Note: the PDK is modified. The flow below ran on ASAP7 with modified .lib files, in which the cells' delays, pin capacitances and power were randomly rescaled. The results are therefore not those of the original ASAP7. The other PDK files (.lef, .gds, wire RC) are unchanged.

[src/rtl/spi_master.sv]
// Single-channel SPI master: one full-duplex BIT_WIDTH-bit transfer per start pulse,
// all four CPOL/CPHA modes, MSB- or LSB-first, sclk divided down from clk.
module spi_master #(
    parameter int unsigned BIT_WIDTH = 8,
    parameter int unsigned CLK_DIV   = 20
) (
    input  logic                 clk,
    input  logic                 rst_n,
    input  logic                 start,
    input  logic                 cpol,
    input  logic                 cpha,
    input  logic                 lsbf,
    input  logic [BIT_WIDTH-1:0] wdata,
    input  logic                 miso,
    output logic                 sclk,
    output logic                 nss,
    output logic                 mosi,
    output logic                 done,
    output logic [BIT_WIDTH-1:0] rdata
);

    localparam int unsigned H      = CLK_DIV / 2;
    localparam int unsigned CNT_W  = $clog2(H + 1);
    localparam int unsigned NHALF  = 2 * BIT_WIDTH;
    localparam int unsigned HALF_W = $clog2(NHALF + 1);

    localparam logic [2:0] S_IDLE  = 3'd0;
    localparam logic [2:0] S_SETUP = 3'd1;
    localparam logic [2:0] S_SHIFT = 3'd2;
    localparam logic [2:0] S_HOLD  = 3'd3;
    localparam logic [2:0] S_DONE  = 3'd4;

    logic [2:0]           state_q;
    logic [CNT_W-1:0]     cnt_q;
    logic [HALF_W-1:0]    half_q;
    logic                 cpol_q, cpha_q, lsbf_q;
    logic [BIT_WIDTH-1:0] tx_q, rx_q, rdata_q;
    logic                 sclk_q, nss_q, mosi_q, done_q;

    logic                 cnt_end;
    logic                 edge_now, edge_lead, edge_last;
    logic [HALF_W-1:0]    edge_idx;
    logic                 tx_bit;
    logic [BIT_WIDTH-1:0] tx_shift, rx_shift;

    always_comb begin
        cnt_end  = (cnt_q == CNT_W'(H - 1));
        edge_idx = (state_q == S_SETUP) ? '0 : half_q + HALF_W'(1);
        // An sclk edge is due at the end of SETUP and of every half period but the last
        edge_now = cnt_end && ((state_q == S_SETUP) ||
                   (state_q == S_SHIFT && half_q != HALF_W'(NHALF - 1)));
        edge_lead = ~edge_idx[0];
        edge_last = (edge_idx == HALF_W'(NHALF - 1));
    end

    always_comb begin
        tx_bit   = lsbf_q ? tx_q[0] : tx_q[BIT_WIDTH-1];
        tx_shift = tx_q;
        rx_shift = rx_q;
        if (lsbf_q) begin
            for (int i = 0; i < int'(BIT_WIDTH) - 1; i++) begin
                tx_shift[i] = tx_q[i+1];
                rx_shift[i] = rx_q[i+1];
            end
            tx_shift[BIT_WIDTH-1] = 1'b0;
            rx_shift[BIT_WIDTH-1] = miso;
        end else begin
            for (int i = int'(BIT_WIDTH) - 1; i > 0; i--) begin
                tx_shift[i] = tx_q[i-1];
                rx_shift[i] = rx_q[i-1];
            end
            tx_shift[0] = 1'b0;
            rx_shift[0] = miso;
        end
    end

    always_ff @(posedge clk or negedge rst_n) begin
        if (!rst_n) begin
            state_q <= S_IDLE;
            cnt_q   <= '0;
            half_q  <= '0;
            cpol_q  <= 1'b0;
            cpha_q  <= 1'b0;
            lsbf_q  <= 1'b0;
            tx_q    <= '0;
            rx_q    <= '0;
            rdata_q <= '0;
            sclk_q  <= 1'b0;
            nss_q   <= 1'b1;
            mosi_q  <= 1'b0;
            done_q  <= 1'b0;
        end else begin
            done_q <= 1'b0;
            case (state_q)
                S_IDLE: begin
                    nss_q  <= 1'b1;
                    mosi_q <= 1'b0;
                    sclk_q <= cpol_q;
                    if (start) begin
                        cpol_q  <= cpol;
                        cpha_q  <= cpha;
                        lsbf_q  <= lsbf;
                        tx_q    <= wdata;
                        rx_q    <= '0;
                        sclk_q  <= cpol;
                        nss_q   <= 1'b0;
                        cnt_q   <= '0;
                        state_q <= S_SETUP;
                    end
                end
                S_SETUP: begin
                    // cpha=0 slaves sample on the first edge, so the first bit goes out now
                    if (cnt_q == '0 && !cpha_q) begin
                        mosi_q <= tx_bit;
                        tx_q   <= tx_shift;
                    end
                    if (cnt_end) begin
                        cnt_q   <= '0;
                        half_q  <= '0;
                        state_q <= S_SHIFT;
                    end else begin
                        cnt_q <= cnt_q + CNT_W'(1);
                    end
                end
                S_SHIFT: begin
                    if (cnt_end) begin
                        cnt_q <= '0;
                        if (half_q == HALF_W'(NHALF - 1)) begin
                            sclk_q  <= cpol_q;
                            state_q <= S_HOLD;
                        end else begin
                            half_q <= half_q + HALF_W'(1);
                        end
                    end else begin
                        cnt_q <= cnt_q + CNT_W'(1);
                    end
                end
                S_HOLD: begin
                    if (cnt_end) begin
                        cnt_q   <= '0;
                        nss_q   <= 1'b1;
                        mosi_q  <= 1'b0;
                        state_q <= S_DONE;
                    end else begin
                        cnt_q <= cnt_q + CNT_W'(1);
                    end
                end
                S_DONE: begin
                    done_q  <= 1'b1;
                    rdata_q <= rx_q;
                    state_q <= S_IDLE;
                end
                default: state_q <= S_IDLE;
            endcase

            if (edge_now) begin
                sclk_q <= ~sclk_q;
                if (edge_lead != cpha_q) begin
                    rx_q <= rx_shift;
                end else if (!edge_last) begin
                    mosi_q <= tx_bit;
                    tx_q   <= tx_shift;
                end
            end
        end
    end

    assign sclk  = sclk_q;
    assign nss   = nss_q;
    assign mosi  = mosi_q;
    assign done  = done_q;
    assign rdata = rdata_q;

endmodule

[config.mk]
export PLATFORM = asap7
export DESIGN_NAME = spi_master
export DESIGN_NICKNAME = d
export VERILOG_FILES = /design/src/rtl/spi_master.sv
export SDC_FILE = /design/constraint.sdc
export NUM_CORES = 1
export LEC_CHECK = 0
export ABC_CLOCK_PERIOD_IN_PS = 496
export BUFFER_PORTS_ARGS = -buffer_cell BUFx2_ASAP7_75t_R
export CAP_MARGIN = 20
export CORE_MARGIN = 1
export CORE_UTILIZATION = 59
export CORNER = WC
export DETAILED_ROUTE_END_ITERATION = 8
export GPL_TIMING_DRIVEN = 0
export PLACE_DENSITY = 0.82
export SKIP_CTS_REPAIR_TIMING = 1
export SKIP_LAST_GASP = 1
export SLEW_MARGIN = 20
export SYNTH_ARGS = -nofsm -noshare
export SYNTH_HDL_FRONTEND = slang
export SYNTH_SLANG_ARGS = --single-unit
export WC_NLDM_LIB_FILES = /design/modified/asap7sc7p5t_AO_RVT_SS_nldm_211120.lib /design/modified/asap7sc7p5t_INVBUF_RVT_SS_nldm_220122.lib /design/modified/asap7sc7p5t_OA_RVT_SS_nldm_211120.lib /design/modified/asap7sc7p5t_SIMPLE_RVT_SS_nldm_211120.lib /design/modified/asap7sc7p5t_SEQ_RVT_SS_nldm_220123.lib
[constraint.sdc]
# times in ps, capacitances in fF
create_clock -name clk -period 496 [get_ports clk]
set_input_delay 148.8 -clock clk [delete_from_list [all_inputs] [get_ports clk]]
set_output_delay 148.8 -clock clk [all_outputs]
set_load 1 [all_outputs]
[asap7_excerpts/config.mk]
# From asap7/config.mk (excerpt)
# A value set with ?= is a default, which the design's own settings replace.
export DONT_USE_CELLS          = *x1p*_ASAP7* *xp*_ASAP7*
export DONT_USE_CELLS          += SDF* ICG*
export PLACE_DENSITY ?= 0.60
export MIN_ROUTING_LAYER       ?= M2
export MIN_CLK_ROUTING_LAYER   ?= M4
export MAX_ROUTING_LAYER       ?= M7
[asap7_excerpts/tech.lef]
# From asap7/lef/asap7_tech_1x_201209.lef (excerpt)
LAYER M1
  TYPE ROUTING ;
  DIRECTION VERTICAL ;
  PITCH 0.036 ;
  WIDTH 0.018 ;
END M1
LAYER M2
  TYPE ROUTING ;
  DIRECTION HORIZONTAL ;
  WIDTH 0.018 ;
  PITCH 0.045 0.036 ;
END M2
LAYER M3
  TYPE ROUTING ;
  DIRECTION VERTICAL ;
  PITCH 0.036 ;
  WIDTH 0.018 ;
END M3
LAYER M4
  TYPE ROUTING ;
  DIRECTION HORIZONTAL ;
  PITCH 0.048 ;
  WIDTH 0.024 ;
END M4
LAYER M5
  TYPE ROUTING ;
  DIRECTION VERTICAL ;
  PITCH 0.048 ;
  WIDTH 0.024 ;
END M5
LAYER M6
  TYPE ROUTING ;
  DIRECTION HORIZONTAL ;
  PITCH 0.064 ;
  WIDTH 0.032 ;
END M6
LAYER M7
  TYPE ROUTING ;
  DIRECTION VERTICAL ;
  PITCH 0.064 ;
  WIDTH 0.032 ;
  TYPE ROUTING ;
  DIRECTION VERTICAL ;
END M7
# From asap7/lef/asap7sc7p5t_28_R_1x_220121a.lef (excerpt)
SITE asap7sc7p5t
  CLASS CORE ;
  SIZE 0.054 BY 0.270 ;
END asap7sc7p5t
[asap7_excerpts/setRC.tcl]
# From asap7/setRC.tcl (excerpt)
# Resistance in kohm and capacitance in fF, per um of wire. Final timing uses extracted values instead.
set_layer_rc -layer M2 -resistance 4.62311E-02 -capacitance 1.84542E-01
set_layer_rc -layer M3 -resistance 3.63251E-02 -capacitance 1.53955E-01
set_layer_rc -layer M4 -resistance 2.03083E-02 -capacitance 1.89434E-01
set_layer_rc -layer M5 -resistance 1.93005E-02 -capacitance 1.71593E-01
set_layer_rc -layer M6 -resistance 1.18619E-02 -capacitance 1.76146E-01
set_layer_rc -layer M7 -resistance 1.25311E-02 -capacitance 1.47030E-01
set_wire_rc -signal -resistance 3.23151E-02 -capacitance 1.73323E-01
set_wire_rc -clock -resistance 5.13971E-02 -capacitance 1.44549E-01
[asap7_excerpts/modified/cells.lib]
/* modified .lib: these are not the original PDK's values */
/* Excerpt of the modified library that the flow read. Cells: for some kinds of gate, the type with
   the most total area after synthesis of the first run. It also covers part of the worst setup path
   after synthesis of the first run. Some of that path's arcs have their delay table, with only the
   index points near the path's slews and loads. Of an arc's conditions, only those that set its
   delay on the path are kept. Further tables are examples, with their first few index points only.
   All files have the units and conditions of the first. Other cells, attributes and tables are
   omitted. */
/* /design/modified/asap7sc7p5t_AO_RVT_SS_nldm_211120.lib (modified) */
library (asap7sc7p5t_AO_RVT_SS_nldm_211120) {
  delay_model : table_lookup;
  capacitive_load_unit (1,ff);
  leakage_power_unit : "1pW";
  time_unit : "1ps";
  voltage_unit : "1V";
  nom_voltage : 0.63;
  lu_table_template (delay_template_7x7_x1) {
    variable_1 : input_net_transition;
    variable_2 : total_output_net_capacitance;
  }
  power_lut_template (power_template_7x7_x1) {
    variable_1 : input_transition_time;
    variable_2 : total_output_net_capacitance;
  }
  cell (AO21x1_ASAP7_75t_R) {
    area : 0.08748;
    leakage_power () {
      value : 765.874;
    }
    pin (Y) {
      direction : output;
      function : "(A1 * A2) + (B)";
      max_capacitance : 46.08;
      internal_power () {
        related_pin : "B";
        when : "(!A1 * !A2)";
        rise_power (power_template_7x7_x1) {
          index_1 ("5, 10");
          index_2 ("0.72, 1.44");
          values ( \
            "0.0635769, 0.0656625", \
            "0.0617353, 0.0639016" \
          );
        }
      }
    }
    pin (A1) {
      direction : input;
      capacitance : 0.524796;
      rise_capacitance : 0.524796;
      fall_capacitance : 0.517201;
    }
    pin (A2) {
      direction : input;
      capacitance : 0.538817;
      rise_capacitance : 0.538574;
      fall_capacitance : 0.538817;
    }
    pin (B) {
      direction : input;
      capacitance : 0.539724;
      rise_capacitance : 0.535848;
      fall_capacitance : 0.539724;
    }
  }
  cell (AO22x1_ASAP7_75t_R) {
    area : 0.13122;
    pin (Y) {
      direction : output;
      function : "(A1 * A2) + (B1 * B2)";
      max_capacitance : 46.08;
      timing () {
        related_pin : "B2";
        timing_sense : positive_unate;
        timing_type : combinational;
        when : "(!A1 * A2 * B1)";
        cell_fall (delay_template_7x7_x1) {
          index_1 ("10, 20, 40");
          index_2 ("0.72, 1.44");
          values ( \
            "37.6888, 42.7444", \
            "40.3512, 45.3815", \
            "46.5119, 51.3908" \
          );
        }
      }
    }
    pin (A1) {
      direction : input;
      capacitance : 0.354363;
      rise_capacitance : 0.354363;
      fall_capacitance : 0.352937;
    }
    pin (A2) {
      direction : input;
      capacitance : 0.388293;
      rise_capacitance : 0.38587;
      fall_capacitance : 0.388293;
    }
    pin (B1) {
      direction : input;
      capacitance : 0.377206;
      rise_capacitance : 0.377206;
      fall_capacitance : 0.372327;
    }
    pin (B2) {
      direction : input;
      capacitance : 0.403289;
      rise_capacitance : 0.403289;
      fall_capacitance : 0.403102;
    }
  }
  cell (AO32x1_ASAP7_75t_R) {
    area : 0.11664;
    pin (Y) {
      direction : output;
      function : "(A1 * A2 * A3) + (B1 * B2)";
      max_capacitance : 46.08;
      timing () {
        related_pin : "B1";
        timing_sense : positive_unate;
        timing_type : combinational;
        when : "(A1 * A2 * !A3 * B2)";
        cell_fall (delay_template_7x7_x1) {
          index_1 ("10, 20, 40");
          index_2 ("0.72, 1.44, 2.88");
          values ( \
            "43.5939, 48.8593, 57.5465", \
            "46.2675, 51.5442, 60.2453", \
            "52.4547, 57.7129, 66.4182" \
          );
        }
      }
    }
    pin (A1) {
      direction : input;
      capacitance : 0.476318;
      rise_capacitance : 0.473388;
      fall_capacitance : 0.476318;
    }
    pin (A2) {
      direction : input;
      capacitance : 0.390511;
      rise_capacitance : 0.390511;
      fall_capacitance : 0.387775;
    }
    pin (A3) {
      direction : input;
      capacitance : 0.439777;
      rise_capacitance : 0.439777;
      fall_capacitance : 0.435881;
    }
    pin (B1) {
      direction : input;
      capacitance : 0.4237;
      rise_capacitance : 0.4237;
      fall_capacitance : 0.42346;
    }
    pin (B2) {
      direction : input;
      capacitance : 0.380556;
      rise_capacitance : 0.380556;
      fall_capacitance : 0.376282;
    }
  }
}
/* /design/modified/asap7sc7p5t_INVBUF_RVT_SS_nldm_220122.lib (modified) */
library (asap7sc7p5t_INVBUF_RVT_SS_nldm_211120) {
  lu_table_template (delay_template_7x7_x1) {
    variable_1 : input_net_transition;
    variable_2 : total_output_net_capacitance;
  }
  cell (BUFx2_ASAP7_75t_R) {
    area : 0.0729;
    leakage_power () {
      value : 1508.72;
    }
    pin (Y) {
      direction : output;
      function : "A";
      max_capacitance : 92.16;
      timing () {
        related_pin : "A";
        timing_sense : positive_unate;
        timing_type : combinational;
        cell_rise (delay_template_7x7_x1) {
          index_1 ("5, 10, 20, 40, 80, 160");
          index_2 ("5.76, 11.52, 23.04");
          values ( \
            "27.1621, 40.0527, 65.5612", \
            "28.4189, 41.3658, 66.8189", \
            "30.9395, 43.8357, 69.3664", \
            "35.6553, 48.4936, 74.0308", \
            "42.8778, 55.8066, 81.2599", \
            "52.8448, 65.8515, 91.2994" \
          );
        }
        cell_fall (delay_template_7x7_x1) {
          index_1 ("5, 10, 20");
          index_2 ("1.44, 2.88");
          values ( \
            "19.1062, 22.3127", \
            "20.2461, 23.4423", \
            "22.7413, 25.9488" \
          );
        }
      }
    }
    pin (A) {
      direction : input;
      capacitance : 0.47611;
      rise_capacitance : 0.47611;
      fall_capacitance : 0.475992;
    }
  }
  cell (INVx1_ASAP7_75t_R) {
    area : 0.04374;
    leakage_power () {
      value : 275.792;
    }
    pin (Y) {
      direction : output;
      function : "!A";
      max_capacitance : 46.08;
      timing () {
        related_pin : "A";
        timing_sense : negative_unate;
        timing_type : combinational;
        cell_rise (delay_template_7x7_x1) {
          index_1 ("5, 10, 20");
          index_2 ("0.72, 1.44, 2.88");
          values ( \
            "9.63795, 14.1846, 23.1623", \
            "11.3543, 15.9323, 24.9204", \
            "14.7537, 19.4279, 28.4361" \
          );
        }
      }
    }
    pin (A) {
      direction : input;
      capacitance : 0.532465;
      rise_capacitance : 0.532465;
      fall_capacitance : 0.531863;
    }
  }
}
/* /design/modified/asap7sc7p5t_OA_RVT_SS_nldm_211120.lib (modified) */
library (asap7sc7p5t_OA_RVT_SS_nldm_211120) {
  lu_table_template (delay_template_7x7_x1) {
    variable_1 : input_net_transition;
    variable_2 : total_output_net_capacitance;
  }
  cell (OAI22x1_ASAP7_75t_R) {
    area : 0.1458;
    leakage_power () {
      value : 1132.29;
    }
    pin (Y) {
      direction : output;
      function : "(!A1 * !A2) + (!B1 * !B2)";
      max_capacitance : 46.08;
      timing () {
        related_pin : "A1";
        timing_sense : negative_unate;
        timing_type : combinational;
        cell_rise (delay_template_7x7_x1) {
          index_1 ("5, 10, 20");
          index_2 ("0.72, 1.44, 2.88");
          values ( \
            "17.2763, 22.6226, 33.0939", \
            "18.6149, 24.0194, 34.5685", \
            "21.2553, 26.6333, 37.2908" \
          );
        }
      }
    }
    pin (A1) {
      direction : input;
      capacitance : 1.24283;
      rise_capacitance : 1.23291;
      fall_capacitance : 1.24283;
    }
    pin (A2) {
      direction : input;
      capacitance : 1.41724;
      rise_capacitance : 1.41724;
      fall_capacitance : 1.4147;
    }
    pin (B1) {
      direction : input;
      capacitance : 1.13422;
      rise_capacitance : 1.13422;
      fall_capacitance : 1.13106;
    }
    pin (B2) {
      direction : input;
      capacitance : 1.30847;
      rise_capacitance : 1.30847;
      fall_capacitance : 1.29456;
    }
  }
}
/* /design/modified/asap7sc7p5t_SIMPLE_RVT_SS_nldm_211120.lib (modified) */
library (asap7sc7p5t_SIMPLE_RVT_SS_nldm_211120) {
  lu_table_template (delay_template_7x7_x1) {
    variable_1 : input_net_transition;
    variable_2 : total_output_net_capacitance;
  }
  power_lut_template (power_template_7x7_x1) {
    variable_1 : input_transition_time;
    variable_2 : total_output_net_capacitance;
  }
  cell (AND2x2_ASAP7_75t_R) {
    area : 0.08748;
    leakage_power () {
      value : 1580.92;
    }
    pin (Y) {
      direction : output;
      function : "(A * B)";
      max_capacitance : 92.16;
    }
    pin (A) {
      direction : input;
      capacitance : 0.434071;
      rise_capacitance : 0.434071;
      fall_capacitance : 0.424039;
    }
    pin (B) {
      direction : input;
      capacitance : 0.475676;
      rise_capacitance : 0.475191;
      fall_capacitance : 0.475676;
    }
  }
  cell (AND3x1_ASAP7_75t_R) {
    area : 0.08748;
    pin (Y) {
      direction : output;
      function : "(A * B * C)";
      max_capacitance : 46.08;
      timing () {
        related_pin : "A";
        timing_sense : positive_unate;
        timing_type : combinational;
        cell_rise (delay_template_7x7_x1) {
          index_1 ("5, 10");
          index_2 ("0.72, 1.44");
          values ( \
            "24.2722, 28.6877", \
            "25.1885, 29.5779" \
          );
        }
      }
    }
    pin (A) {
      direction : input;
      capacitance : 0.532208;
      rise_capacitance : 0.530635;
      fall_capacitance : 0.532208;
    }
    pin (B) {
      direction : input;
      capacitance : 0.495799;
      rise_capacitance : 0.495799;
      fall_capacitance : 0.486924;
    }
    pin (C) {
      direction : input;
      capacitance : 0.495033;
      rise_capacitance : 0.495033;
      fall_capacitance : 0.484443;
    }
  }
  cell (NAND2x1_ASAP7_75t_R) {
    area : 0.08748;
    leakage_power () {
      value : 509.95;
    }
    pin (Y) {
      direction : output;
      function : "(!A) + (!B)";
      max_capacitance : 46.08;
      timing () {
        related_pin : "A";
        timing_sense : negative_unate;
        timing_type : combinational;
        cell_rise (delay_template_7x7_x1) {
          index_1 ("5, 10, 20");
          index_2 ("0.72, 1.44");
          values ( \
            "11.0202, 14.5146", \
            "12.2307, 15.7551", \
            "14.8352, 18.3382" \
          );
        }
      }
      internal_power () {
        related_pin : "B";
        rise_power (power_template_7x7_x1) {
          index_1 ("5, 10");
          index_2 ("0.72, 1.44");
          values ( \
            "0.117674, 0.121355", \
            "0.112841, 0.11745" \
          );
        }
      }
    }
    pin (A) {
      direction : input;
      capacitance : 0.971144;
      rise_capacitance : 0.971144;
      fall_capacitance : 0.937041;
    }
    pin (B) {
      direction : input;
      capacitance : 0.970666;
      rise_capacitance : 0.97057;
      fall_capacitance : 0.970666;
    }
  }
  cell (NOR2x1_ASAP7_75t_R) {
    area : 0.08748;
    leakage_power () {
      value : 541.012;
    }
    pin (Y) {
      direction : output;
      function : "(!A * !B)";
      max_capacitance : 46.08;
      timing () {
        related_pin : "B";
        timing_sense : negative_unate;
        timing_type : combinational;
        cell_fall (delay_template_7x7_x1) {
          index_1 ("20, 40");
          index_2 ("0.72, 1.44");
          values ( \
            "18.5512, 23.1372", \
            "24.7172, 30.962" \
          );
        }
      }
    }
    pin (A) {
      direction : input;
      capacitance : 1.25987;
      rise_capacitance : 1.22354;
      fall_capacitance : 1.25987;
    }
    pin (B) {
      direction : input;
      capacitance : 1.28058;
      rise_capacitance : 1.28058;
      fall_capacitance : 1.27827;
    }
  }
  cell (OR2x2_ASAP7_75t_R) {
    area : 0.08748;
    leakage_power () {
      value : 1124.92;
    }
    pin (Y) {
      direction : output;
      function : "(A) + (B)";
      max_capacitance : 92.16;
      timing () {
        related_pin : "A";
        timing_sense : positive_unate;
        timing_type : combinational;
        cell_rise (delay_template_7x7_x1) {
          index_1 ("5, 10, 20");
          index_2 ("1.44, 2.88");
          values ( \
            "23.8542, 28.7064", \
            "25.5762, 30.4238", \
            "28.839, 33.674" \
          );
        }
      }
    }
    pin (A) {
      direction : input;
      capacitance : 0.586562;
      rise_capacitance : 0.576157;
      fall_capacitance : 0.586562;
    }
    pin (B) {
      direction : input;
      capacitance : 0.603658;
      rise_capacitance : 0.603658;
      fall_capacitance : 0.602411;
    }
  }
  cell (TIEHIx1_ASAP7_75t_R) {
    area : 0.04374;
    leakage_power () {
      value : 0.756108;
    }
    pin (H) {
      direction : output;
      function : "1";
    }
  }
  cell (XNOR2x2_ASAP7_75t_R) {
    area : 0.16038;
    leakage_power () {
      value : 1541.58;
    }
    pin (Y) {
      direction : output;
      function : "(A * B) + (!A * !B)";
      max_capacitance : 92.16;
      timing () {
        related_pin : "A";
        timing_sense : positive_unate;
        timing_type : combinational;
        when : "B";
        cell_rise (delay_template_7x7_x1) {
          index_1 ("5, 10, 20");
          index_2 ("1.44, 2.88, 5.76");
          values ( \
            "26.4252, 31.302, 39.7283", \
            "27.5219, 32.4004, 40.8275", \
            "29.6833, 34.5529, 42.9826" \
          );
        }
      }
    }
    pin (A) {
      direction : input;
      capacitance : 1.20894;
      rise_capacitance : 1.20785;
      fall_capacitance : 1.20894;
    }
    pin (B) {
      direction : input;
      capacitance : 1.15078;
      rise_capacitance : 1.15078;
      fall_capacitance : 1.03669;
    }
  }
}
/* /design/modified/asap7sc7p5t_SEQ_RVT_SS_nldm_220123.lib (modified) */
library (asap7sc7p5t_SEQ_RVT_SS_nldm_220123) {
  lu_table_template (delay_template_7x7) {
    variable_1 : input_net_transition;
    variable_2 : total_output_net_capacitance;
  }
  power_lut_template (passive_power_template_7x1) {
    variable_1 : input_transition_time;
  }
  cell (DFFASRHQNx1_ASAP7_75t_R) {
    area : 0.37908;
    leakage_power () {
      value : 3363.69;
    }
    pin (QN) {
      direction : output;
      function : "IQN";
      max_capacitance : 46.08;
      timing () {
        related_pin : "CLK";
        timing_sense : non_unate;
        timing_type : rising_edge;
        cell_rise (delay_template_7x7) {
          index_1 ("5, 10");
          index_2 ("0.72, 1.44, 2.88");
          values ( \
            "53.5419, 59.3147, 68.8873", \
            "54.8497, 60.633, 70.2028" \
          );
        }
      }
    }
    pin (CLK) {
      direction : input;
      capacitance : 0.460021;
      rise_capacitance : 0.460021;
      fall_capacitance : 0.4594;
      internal_power () {
        when : "(!D * !RESETN * !SETN * !QN)";
        rise_power (passive_power_template_7x1) {
          index_1 ("5, 10");
          values ( \
            "0.184673, 0.183306" \
          );
        }
      }
    }
    pin (D) {
      direction : input;
      capacitance : 0.55948;
      rise_capacitance : 0.55948;
      fall_capacitance : 0.552995;
    }
    pin (RESETN) {
      direction : input;
      capacitance : 0.746267;
      rise_capacitance : 0.746267;
      fall_capacitance : 0.74313;
    }
    pin (SETN) {
      direction : input;
      capacitance : 1.08799;
      rise_capacitance : 1.08799;
      fall_capacitance : 1.08745;
    }
    ff (IQN,IQNN) {
      clear : "!SETN";
      clocked_on : "CLK";
      next_state : "!D";
      preset : "!RESETN";
    }
  }
}
The following results are with the modified .lib, not the original.
# After elaboration in Yosys (flattened, before gate mapping)
# Cells that the tools add are included.
# op_classes
n_addsub	2
n_mul	0
div	0
n_lt_le_gt_ge	0
eq_ne	17
n_shift	0
muxes	42
bitwise	2
n_reduce_logical	18
# ops
operator	n
$mux 8	11
$mux 5	4
$pmux 8 s2	1
$mux 3	5
$mux 1	13
$pmux 3 s4	1
$eq 5x4->1 const B	2
$ne 2x2->1 const B	5
$pmux 5 s2	1
$mux 4	2
$pmux 4 s2	1
$eq 3x2->1 const B	2
$reduce_and 2->1	3
$reduce_bool 2->1	3
$add 5x1->5 const B	1
$ne 5x4->1 const B	1
$reduce_and 5->1	1
$add 4x1->4 const B	1
$eq 4x4->1 const B	1
$logic_not 4->1	1
$pmux 1 s2	2
$reduce_and 4->1	1
$eq 3x1->1 const B	1
$eq 3x3->1 const B	1
other kinds (13)	16
# totals
regBits	43
latchBits	0
ram_bits	0
rom_bits	0
input_bits	15
output_inout_bits	12
n_memories	0

# Depth between registers and ports, before layout
# Gate-level depths: netlist of the first run.
# logic_depth
depth_word	7
mapped_depth	9
depth_no_buf	5

# Least setup slack after synthesis of the first run
# No wires, ideal clock.
# synth_path
path_kind	input -> register
startpoint	in start
endpoint	reg tx_q[4]
t_arrival_ps	366.0
path_slack_ps	122.7
cell_stages	7
cell_sequence	AND3x1 BUFx2 BUFx2 NOR2x1 AO22x1 AO32x1 BUFx2
# synth_via
elab_chain_len	5
# synth_lines
item	line	text
start, declared	9	input logic start,
$mux 8 (*)	99	if (start) begin
$pmux 8 s2 (*)	94	case (state_q)
$mux 8	160	end else if (!edge_last) begin
$mux 8	158	if (edge_lead != cpha_q) begin
$mux 8 (*)	156	if (edge_now) begin
end signal, assigned	103	tx_q <= wdata;
end signal, assigned	115	tx_q <= tx_shift;
end signal, assigned	162	tx_q <= tx_shift;
end, declared	37	logic [BIT_WIDTH-1:0] tx_q, rx_q, rdata_q;
# Every way passes the cells marked *; elsewhere a longest branch is shown, timed or not.
# A chain may end at the register's enable or synchronous reset.

# Final worst setup path of the first run
# layout_path
startpoint	reg half_q[0]
endpoint	reg tx_q[4]
# layout_via
elab_chain_len	6
# layout_lines
item	line	text
start, declared	35	logic [HALF_W-1:0] half_q;
start signal, assigned	132	half_q <= half_q + HALF_W'(1);
$add 5x1->5	48	edge_idx = (state_q == S_SETUP) ? '0 : half_q + HALF_W'(1);
$mux 5	48	
$eq 5x4->1 / $not 1->1 (equally long branches)	53, 52	
$mux 8 / $ne 1x1->1 (equally long branches)	160, 158	
$mux 8	158	
$mux 8 (*)	156	
# Marked as above.

# Use of the excerpt's cells after synthesis of the first run
# synth_cell_usage
lib_cell	n	area_um2
DFFASRHQNx1	43	16.300
NAND2x1	29	2.537
AO21x1	22	1.925
BUFx2	25	1.822
AO32x1	14	1.633
NOR2x1	18	1.575
INVx1	28	1.225
OAI22x1	8	1.166
AO22x1	8	1.050
AND2x2	10	0.875
AND3x1	7	0.612
OR2x2	5	0.437
XNOR2x2	2	0.321
TIEHIx1	1	0.044
other types (15)	42	4.884
total	262	36.406

# Worst setup path after synthesis of the first run, arc by arc
# No wires, ideal clock.
# synth_path_start
path_kind	input -> register
port_arrival_ps	148.8
# synth_arcs
lib_cell	pins	edge_in_out	input_slew_ps	fanout	load_cap_fF	arc_delay_ps	out_arrival_ps
AND3x1	A->Y	rise->rise	0.0	1	0.48	21.9	170.7
BUFx2	A->Y	rise->rise	12.9	8	7.89	33.9	204.6
BUFx2	A->Y	rise->rise	42.2	10	6.54	37.8	242.4
NOR2x1	B->Y	rise->fall	35.9	1	0.40	20.9	263.2
AO22x1	B2->Y	fall->fall	24.9	1	0.42	39.8	303.0
AO32x1	B1->Y	fall->fall	14.9	1	0.48	43.1	346.2
BUFx2	A->Y	fall->fall	16.3	1	0.55	19.9	366.0
# synth_path_end
t_arrival_ps	366.0
required_ps	488.7
path_slack_ps	122.7

The following results are with the modified .lib, not the original.
==> summary.txt, run 1 <==
Outcome
  • Outcome: finished, final reports clean

STA
  • Final setup violation count: 0
  • Final Hold Fails: 0
  • Worst slew pin tran: roughly 220 ps
  • Final Max Slew Viols: 0
  • Max Clock Skew: ~7.4 ps
  • RSZ-0062 raised after global routing: no
  • Setup Total Neg Slack: 0 ps
  • Fmax achieved: roughly 2500 MHz
  • Slew headroom: between 30% and 40%
  • Fin crit period: 399 ps
  • Fin crit share: around four fifths
  • Hold Slack: 70.9 ps

Power
  • Power per cell area: ~7700 mW/mm2
  • LEAKAGE: roughly 250 nW
  • Design Power: about 330 uW
  • Maximum vdd drop: 2030 uV

Critical path
  • Critical path's slowest cell: DFFASRHQNx1
  • Critical path's top delay family: compound AO/OA/AOI/OAI gates
  • Crit-path cells: INVx1, AO211x2, AND4x1, AO32x1, BUFx2, AO32x1, BUFx2
  • Worst R2R Setup Slack: roughly 97 ps
  • CP Capture Type: flop
  • CP required: about 530 ps
  • Critical Path AT: about 440 ps
  • CP Launch Type: flop
  • Worst Reg-to-Reg Cells: 7
  • Crit Path Category: flop to flop
  • Worst Path Buf+Inv: 3
  • Max incr delay on CP: approximately 87 ps
  • Stages on the worst setup path: 7
  • CP Max Fanout: 9

Logic synthesis
  • Synth warn: 1
  • Synthesized flop and latch total: 43
  • Complex-gate fraction of the synthesized area: a little under a quarter
  • Xor/xnor share of the synthesized area: less than 1%
  • Cells after synthesis: approximately 260
  • Simple-Gate Fraction of Synth Area: around 22%
  • Mean Syn Cell Area: ~0.14 um2
  • Post-synthesis adder-cell area fraction: 0%
  • Largest family of logic cells by synthesized area: compound AO/OA/AOI/OAI gates
  • Synthesized cell area: about 36 um2
  • Unique masters post-synth: 29
  • Post-synthesis sequential area ratio: 44.8%

Placement
  • Port bufs: 26
  • Placed inst area: 41.8 um2
  • Placed insts: 386
  • Routability-driven placement congestion ratio: approximately 0.53
  • DP HPWL: between 400 and 500 um

CTS
  • H-Tree Depth: 2
  • Reg clk slew, reported paths: between 50 and 60 ps
  • CTS tree: built
  • Skew-Pair Late Insertion Delay: about 58 ps
  • Clk buf depth: 2
  • CTS root buf: BUFx2
  • Clock sinks: 43
  • CTS buffer count: 5

Finish
  • Fin nets: 352
  • Share of layout cells above drive strength 1: roughly 27%
  • Design area: between 40 and 50 um2
  • Diode count: 0
  • Final Non-Filler Cells: a little under 400
  • Area delta synth->final: 17.2%

Routing
  • Wirelength, routed: 620 um
  • 1st-iter DRT viols: 52
  • DR vias: between 2k and 3k
  • DR DRC count: 0
  • First drt pass iteration count: 3
  • WL/cell: 1.57 um
  • Post-DR vias/cell: about 6.7
  • Post-route ant nets: 0

Job
  • Max cap viols: 0

Global routing
  • Vias in the first global route: 2314
  • Gr usage total: ~8.0%
  • Largest net degree at the start of global routing: 44
  • GRT Residual Overflow: 0
  • First-pass GRT wire length: approximately 1 mm

Min path
  • Hold path depth: 1
  • HP Class: flop to flop

Floorplan
  • Initial Utilization: between 60% and 70%
  • Core region area: just under 60 um2
  • Die area: about 100 um2
  • Num ports: 27
  • Die height: between 9 and 10 um
  • Chip width: about 9.9 um
  • Rows: 28
[metrics by stage]
stage,setup WS [ps],utilization [%]
after CTS,103,72.6
after global placement,76.5,71.1
after global routing,86.0,72.6
after detailed placement,77.4,71.1
after floorplan,123,-
final,96.5,72.6
[Yosys cell counts]
cell type / instances / area [um2]
NOR2x1: 18 / 1.57
NAND3x1: 1 / 0.160
OR5x1: 2 / 0.233
AND4x1: 6 / 0.612
AO22x1: 8 / 1.05
OA31x2: 1 / 0.219
TIEHIx1: 1 / 0.0437
OAI21x1: 3 / 0.350
AOI21x1: 3 / 0.350
BUFx2: 25 / 1.82
XNOR2x2: 2 / 0.321
NAND2x1: 29 / 2.54
OR2x2: 5 / 0.437
OR3x1: 3 / 0.262
AND2x2: 10 / 0.875
OA21x2: 11 / 1.12
AO32x1: 14 / 1.63
DFFASRHQNx1: 43 / 16.3
AOI211x1: 1 / 0.175
AO21x1: 22 / 1.92
AO211x2: 1 / 0.233
OR4x1: 4 / 0.408
AND5x1: 2 / 0.233
AOI221x1: 1 / 0.204
AND3x1: 7 / 0.612
INVx1: 28 / 1.22
OA211x2: 2 / 0.233
OAI22x1: 8 / 1.17
BUFx3: 1 / 0.0875
[state kept, by name (all words and copies together), names as in the netlist]
register  cells
mosi          1
sclk          1
nss           1
cnt_q         4
done          1
rdata         8
state_q       3
lsbf_q        1
cpha_q        1
cpol_q        1
rx_q          8
half_q        5
tx_q          8
[cells in the final DEF (no fill, tap or decap), types with 10 or more instances in the layout]
cell type,synthesis,routed
AO32x1,14,14
BUFx2,25,56
OA21x2,11,11
NAND2x1,29,29
NOR2x1,18,18
INVx1,28,28
AO21x1,22,22
AND2x2,10,10
DFFASRHQNx1,43,43
TIEHIx1,1,43
[layout make-up]
| class | count | area [um2] |
|---|---|---|
| Buffer | 26 | 1.91 |
| Clock buffer | 5 | 0.365 |
| Fill cell | 320 | 16.1 |
| Multi-Input combinational cell | 164 | 16.9 |
| Clock inverter | 3 | 0.525 |
| Tie cell | 43 | 1.88 |
| Sequential cell | 43 | 16.3 |
| Timing Repair Buffer | 26 | 1.90 |
| Inverter | 28 | 1.22 |
| Tap cell | 56 | 1.63 |
[where the power goes]
group	internal [mW]	switching, mW	total (mW)	leakage, nW
logic	0.0712	0.0980	0.169	167
registers	0.0929	0.0290	0.122	75.9
clock network	0.00837	0.0307	0.0391	5.89
[path summary, 6_finish.rpt]
path | from | endpoint
setup / recovery | half_q[0]$_DFFE_PN0P_ | tx_q[4]$_DFF_PN0_
setup reg to reg | half_q[0]$_DFFE_PN0P_ | tx_q[4]$_DFF_PN0_
hold / removal | rx_q[0]$_DFF_PN0_ | rx_q[0]$_DFF_PN0_
hold reg to reg | rx_q[0]$_DFF_PN0_ | rx_q[0]$_DFF_PN0_
min in group asynchronous | rst_n | tx_q[2]$_DFF_PN0_
max in group asynchronous | rst_n | nss$_DFFE_PN1P_
[kinds of logic (layout without fill, tap and decap cells)]
logic type,Yosys count,count (layout)
flip-flops,43,43
buffers and inverters,54,88
other,1,43
XOR/XNOR,2,2
AO/OA/AOI/OAI,75,75
AND/OR/NAND/NOR,87,87
[metal layers]
layer | track usage (%) | share of wire, % | wire, um
M4 | 2.37 | 12 | 74
M2 | 19.1 | 36 | 221
M6 | 0 | 0 | 0
M7 | 0 | 0 | 0
M5 | 2.17 | 2.4 | 15
M3 | 15.3 | 50 | 309
Note: power is estimated with default switching activity, not from simulation.
==> run 2, diff against run 1 <==
--- a/config.mk
+++ b/config.mk
@@ -5,15 +5,15 @@
 export SDC_FILE = /design/constraint.sdc
 export NUM_CORES = 1
 export LEC_CHECK = 0
-export ABC_CLOCK_PERIOD_IN_PS = 496
+export ABC_CLOCK_PERIOD_IN_PS = 330
 export BUFFER_PORTS_ARGS = -buffer_cell BUFx2_ASAP7_75t_R
 export CAP_MARGIN = 20
 export CORE_MARGIN = 1
-export CORE_UTILIZATION = 59
+export CORE_UTILIZATION = 54
 export CORNER = WC
 export DETAILED_ROUTE_END_ITERATION = 8
 export GPL_TIMING_DRIVEN = 0
-export PLACE_DENSITY = 0.82
+export PLACE_DENSITY = 0.79
 export SKIP_CTS_REPAIR_TIMING = 1
 export SKIP_LAST_GASP = 1
 export SLEW_MARGIN = 20
==> constraint.sdc (replaced) <==
# times in ps, capacitances in fF
create_clock -name clk -period 330 [get_ports clk]
set_input_delay 99 -clock clk [delete_from_list [all_inputs] [get_ports clk]]
set_output_delay 99 -clock clk [all_outputs]
set_load 1 [all_outputs]
The following results are with the modified .lib, not the original.
==> run 2 against run 1 <==
The run now ends with negative setup slack unresolved. Combinational power rose by 59%. Routed wire length rose by 8.4%. Fmax rose by 12%. First-iteration DRC count rose by 19%. Cell count rose by 3.3%. Critical path depth fell by 1. Critical endpoint is now rx_q[7]$_DFF_PN0_.
==> summary.txt, run 2 (synthesis gave the netlist of run 1 again) <==
Outcome
  • Outcome: finished, violations left
  • Failing checks: negative setup slack

Routing
  • DR vias: 2648 (+0.34%)
  • Post-route ant nets: 0 (unchanged)
  • WL/cell: 1.65 um (+4.9%)
  • Wirelength, routed: 672 um (+8.4%)
  • 1st-iter DRT viols: 62 (+19%)
  • First drt pass iteration count: 4 (+1)
  • Post-DR vias/cell: 6.51 (-2.9%)
  • DR DRC count: 0 (unchanged)

Placement
  • Routability-driven placement congestion ratio: 0.535 (about the same)
  • Port bufs: 26 (unchanged)
  • Placed inst area: 42.1 um2 (+0.70%)
  • DP HPWL: 476 um (+5.2%)

Critical path
  • Critical path startpoint: half_q[2]$_DFFE_PN0P_
  • R2R Path Start: half_q[2]$_DFFE_PN0P_
  • CP Capture Type: flop
  • CP Max Fanout: 8 (-1)
  • Crit Path Category: flop to flop
  • CP Launch Type: flop
  • CP required: 366 ps (-169 ps)
  • Critical Path AT: 391 ps (-47 ps)
  • Worst R2R Setup Slack: -25 ps (-122 ps)

Floorplan
  • Die area: 104 um2 (+7.3%)
  • Chip width: 10.2 um (+3.6%)
  • Initial Utilization: 55.1% (-6.8 points)
  • Rows: 30 (+7.1%)
  • Die height: 10.2 um (+3.6%)
  • Num ports: 27 (unchanged)
  • Core region area: 66.0 um2 (+12%)

Global routing
  • Most Crowded Layer GR: M2
  • Gr usage total: 8.05% (+0.083 points)
  • First-pass GRT wire length: 1.07 mm (+3.6%)
  • Vias in the first global route: 2403 (+3.8%)
  • GR M2 Demand/Resource: 17.4% (-1.7 points)
  • Largest net degree at the start of global routing: 44 (unchanged)
  • GRT Residual Overflow: 0 (unchanged)
  • M4 Use GR: 2.52% (+0.15 points)
  • Grt M3 use: 17.2% (+1.9 points)

Min path
  • Hold Crit Start: lsbf
  • HP Class: primary input to flop

Finish
  • Design area: 44.5 um2 (+4.3%)
  • Area delta synth->final: 22.2%
  • Fin nets: 361 (+2.6%)
  • Diode count: 0 (unchanged)
  • Register area: 16.3 um2 (unchanged)
  • Share of layout cells above drive strength 1: 32.3% (+5.1 points)
  • Area of the multi-input gates: 17.3 um2 (+2.0%)
  • Most frequent cells in the layout: DFFASRHQNx1, TIEHIx1, BUFx2
  • FILL cells: 365 (+14%)

CTS
  • CTS root buf: BUFx2
  • H-Tree Depth: 2 (unchanged)
  • CTS tree: built
  • Clk buf depth: 2 (unchanged)
  • Clock sinks: 43 (unchanged)
  • Skew-Pair Late Insertion Delay: 59 ps (about the same)
  • CTS buffer count: 5 (unchanged)
  • Reg clk slew, reported paths: 51 ps (about the same)

STA
  • Fmax achieved: 2810 MHz (+12%)
  • Hold Slack: 63.0 ps (-7.85 ps)
  • RSZ-0062 raised after global routing: yes
  • Worst slew pin tran: 209 ps (-6.64 ps)
  • Setup ws final: -25.4 ps (-122 ps)
  • Final Max Slew Viols: 0 (unchanged)
  • Fin crit period: 355 ps (-44.1 ps)
  • Final setup violation count: 18 (+18)
  • Fin crit share: 108% (+27 points)
  • Final Hold Fails: 0 (unchanged)
  • Slew headroom: 34.8% (+2.1 points)
  • Max Clock Skew: 8.83 ps (+1.39 ps)

Power
  • Maximum vdd drop: 3430 uV (+69%)
  • LEAKAGE: 289 nW (+16%)
  • Power per cell area: 11400 mW/mm2 (+47%)

Job
  • Max cap viols: 0 (unchanged)
[run 2: cell count changes in the layout (fill, tap and decap cells not counted), sizes merged]
cell  before  now
BUF       57   66
[run 2: layer usage]
layer	part of all wire, %	wire length, um	vias to the layer above
M1	-	-	1023
M2	34	231	1438
M3	53	353	163
M4	11	71	24
M5	2.4	16	0
M6	0	0	0
M7	0	0	-
[run 2: layout make-up]
type	instances	share of cell area [%]
well taps	60	3.93
clock inverters	3	1.18
repair buffers	44	8.06
clock buffers	5	0.819
multi-input cells	164	38.8
tie cells	43	4.23
inverters	28	2.98
plain buffers	17	3.34
flip-flops and latches	43	36.6
[run 2: worst paths after layout]
path | endpoint | cells past startpoint
worst max register to register | rx_q[7]$_DFF_PN0_ | 6
worst min-delay path | lsbf_q$_DFFE_PN0P_ | 2
max in group asynchronous | nss$_DFFE_PN1P_ | 1
worst max-delay path | rx_q[7]$_DFF_PN0_ | 6
min in group asynchronous | rdata[5]$_DFFE_PN0P_ | 1
worst min register to register | rx_q[0]$_DFF_PN0_ | 1
[run 2: critical path, stage by stage, from the launching register on]
cell         delay [ps]
DFFASRHQNx1          83
OR4x1                62
OR2x2                40
AO32x1               60
AO21x1               40
BUFx6f               26
OAI22x1              22
[run 2: metrics by stage]
stage                     worst slack [ps]  util [%]  power (mW)  TNS, ps  cells
after floorplan                      -25.7         -       0.403     -332    304
after global placement               -47.9      63.7       0.438     -753    390
after detailed placement             -49.2      63.7       0.443     -820    390
after CTS                            -53.1      65.0       0.500     -959    398
after global routing                 -30.9      67.4       0.528     -421    407
final                                -25.4      67.4       0.507     -337    407
[run 2: power breakdown]
group / total, mW / internal [mW] / leakage, nW / switching (mW)
Combinational: 0.268 / 0.111 / 208 / 0.156
Sequential: 0.181 / 0.140 / 75.9 / 0.0414
Clock: 0.0583 / 0.0124 / 5.89 / 0.0458
Total: 0.507 / 0.263 / 289 / 0.244
==> run 3, diff against run 2 <==
--- a/config.mk
+++ b/config.mk
@@ -11,6 +11,7 @@
 export CORE_MARGIN = 1
 export CORE_UTILIZATION = 54
 export CORNER = WC
+export CTS_BUF_LIST = BUFx8_ASAP7_75t_R BUFx16f_ASAP7_75t_R
 export DETAILED_ROUTE_END_ITERATION = 8
 export GPL_TIMING_DRIVEN = 0
 export PLACE_DENSITY = 0.79
The following results are with the modified .lib, not the original.
==> run 3 against run 2 <==
Highest routed layer unchanged. Critical endpoint is now mosi$_DFF_PN0_. Routed wire length rose by 1.2%. Sequential power fell by 2%. Sequential cell count did not move. Sequential share of layout area fell by 0.36 points. Cell count rose by 0.74%. Critical path depth rose by 1. The flow still finishes with violations (negative setup slack). Power rose by 4.5%. Clock power rose by 32%.
==> summary.txt, run 3 (synthesis gave the netlist of run 1 again) <==
Outcome
  • Outcome: finished, violations left
  • Failing checks: negative setup slack

Placement
  • Routability-driven placement congestion ratio: 0.535 (unchanged)
  • Placed insts: 390 (unchanged)
  • Port bufs: 26 (unchanged)
  • Pre-CTS setup slack: -49.2 ps (unchanged)
  • DP HPWL: 476 um (unchanged)

STA
  • Fin crit period: 364 ps (+8.32 ps)
  • Fmax achieved: 2750 MHz (-2.3%)
  • Max Clock Skew: 3.37 ps (-5.45 ps)
  • Setup ws final: -33.7 ps (-8.32 ps)
  • Setup Total Neg Slack: -521 ps (-184 ps)
  • Worst slew pin tran: 209 ps (+0.754 ps)
  • Fin crit share: 110% (+2.5 points)
  • Slew headroom: 34.6% (-0.24 points)
  • Final Max Slew Viols: 0 (unchanged)
  • Hold Slack: 70.0 ps (+6.96 ps)
  • RSZ-0062 raised after global routing: yes
  • Final setup violation count: 20 (+2)
  • Final Hold Fails: 0 (unchanged)

Critical path
  • Critical Path AT: 406 ps (+15 ps)
  • CP Capture Type: flop
  • Crit Path Category: flop to flop
  • CP Max Fanout: 9 (+1)
  • CP Launch Type: flop
  • CP required: 372 ps (+7 ps)

Finish
  • FILL cells: 363 (-0.55%)
  • Fin nets: 364 (+0.83%)
  • Share of layout cells above drive strength 1: 31.7% (-0.56 points)
  • Final Non-Filler Cells: 410 (+0.74%)
  • Area delta synth->final: 23.4%
  • Diode count: 0 (unchanged)
  • Most frequent cells in the layout: DFFASRHQNx1, TIEHIx1, BUFx2

Power
  • Power per cell area: 11800 mW/mm2 (+3.5%)
  • LEAKAGE: 296 nW (+2.3%)
  • Design Power: 530 uW (+4.5%)
  • Maximum vdd drop: 3110 uV (-9.5%)

Floorplan
  • Core region area: 66.0 um2 (unchanged)
  • Num ports: 27 (unchanged)
  • Die area: 104 um2 (unchanged)
  • Rows: 30 (unchanged)
  • Die height: 10.2 um (unchanged)
  • Initial Utilization: 55.1% (unchanged)
  • Chip width: 10.2 um (unchanged)

Routing
  • 1st-iter DRT viols: 50 (-19%)
  • DR DRC count: 0 (unchanged)
  • WL/cell: 1.66 um (+0.45%)
  • First drt pass iteration count: 4 (unchanged)
  • DR vias: 2672 (+0.91%)
  • Wirelength, routed: 680 um (+1.2%)
  • Post-route ant nets: 0 (unchanged)
  • Post-DR vias/cell: 6.52 (+0.17%)

CTS
  • Clock sinks: 43 (unchanged)
  • H-Tree Depth: 2 (unchanged)
  • Reg clk slew, reported paths: 21 ps (-30 ps)
  • CTS tree: built
  • Clk buf depth: 2 (unchanged)
  • CTS buffer count: 5 (unchanged)
  • CTS root buf: BUFx8
  • Skew-Pair Late Insertion Delay: 47 ps (-12 ps)

Job
  • Max cap viols: 0 (unchanged)

Global routing
  • Vias in the first global route: 2395 (-0.33%)
  • GRT Residual Overflow: 0 (unchanged)
  • First-pass GRT wire length: 1.06 mm (-0.47%)
  • Largest net degree at the start of global routing: 44 (unchanged)
  • Gr usage total: 8.04% (about the same)

Min path
  • HP Class: flop to flop
-- run 3: worst paths after layout --
| path | to | depth (start not counted) | slack (ps) | startpoint |
|---|---|---|---|---|
| worst max register to register | mosi$_DFF_PN0_ | 7 | -34 | half_q[0]$_DFFE_PN0P_ |
| worst min register to register | rx_q[0]$_DFF_PN0_ | 1 | 70 | rx_q[0]$_DFF_PN0_ |
| worst min-delay path | rx_q[0]$_DFF_PN0_ | 1 | 70 | rx_q[0]$_DFF_PN0_ |
| max in group asynchronous | nss$_DFFE_PN1P_ | 1 | 159 | rst_n |
| worst max-delay path | mosi$_DFF_PN0_ | 7 | -34 | half_q[0]$_DFFE_PN0P_ |
| min in group asynchronous | rdata[5]$_DFFE_PN0P_ | 1 | 101 | rst_n |
-- run 3: metal layers --
layer	vias to the layer above	track usage [%]	wire [um]	part of all wire, %
M3	160	17.0	366	54
M4	17	2.64	64	9.4
M2	1465	17.5	234	34
M7	-	0	0	0
M1	1030	-	-	-
M5	0	2.00	15	2.2
M6	0	0	0	0
-- run 3: cell type report --
type                    instances  area [um2]  share of cell area [%]
inverters                      28        1.31                    2.92
tie cells                      43        1.88                    4.19
clock inverters                 3       0.525                    1.17
repair buffers                 39        3.21                    7.14
multi-input cells             164        17.1                    38.0
flip-flops and latches         43        16.3                    36.3
clock buffers                   5       0.875                    1.95
plain buffers                  25        2.01                    4.48
well taps                      60        1.75                    3.89
-- run 3: critical path, cell delays in order (launching register included) --
cell and delay [ps]:
DFFASRHQNx1 85, OR4x1 60, OR2x2 41, AO21x1 36, AO32x1 45, BUFx3 26
AO32x1 46, BUFx3 19
-- run 3: per-stage QoR --
stage,cell area (um2),utilization [%]
floorplan,38.4,-
global placement,42.1,63.7
detailed placement,42.1,63.7
CTS,43.5,65.8
global route,44.9,68.0
finish,44.9,68.0
-- run 3: report_power, final --
part	internal, mW	switching, mW	leakage, nW
Sequential	0.139	0.0384	75.9
Combinational	0.118	0.158	205
Clock	0.0302	0.0468	15.3
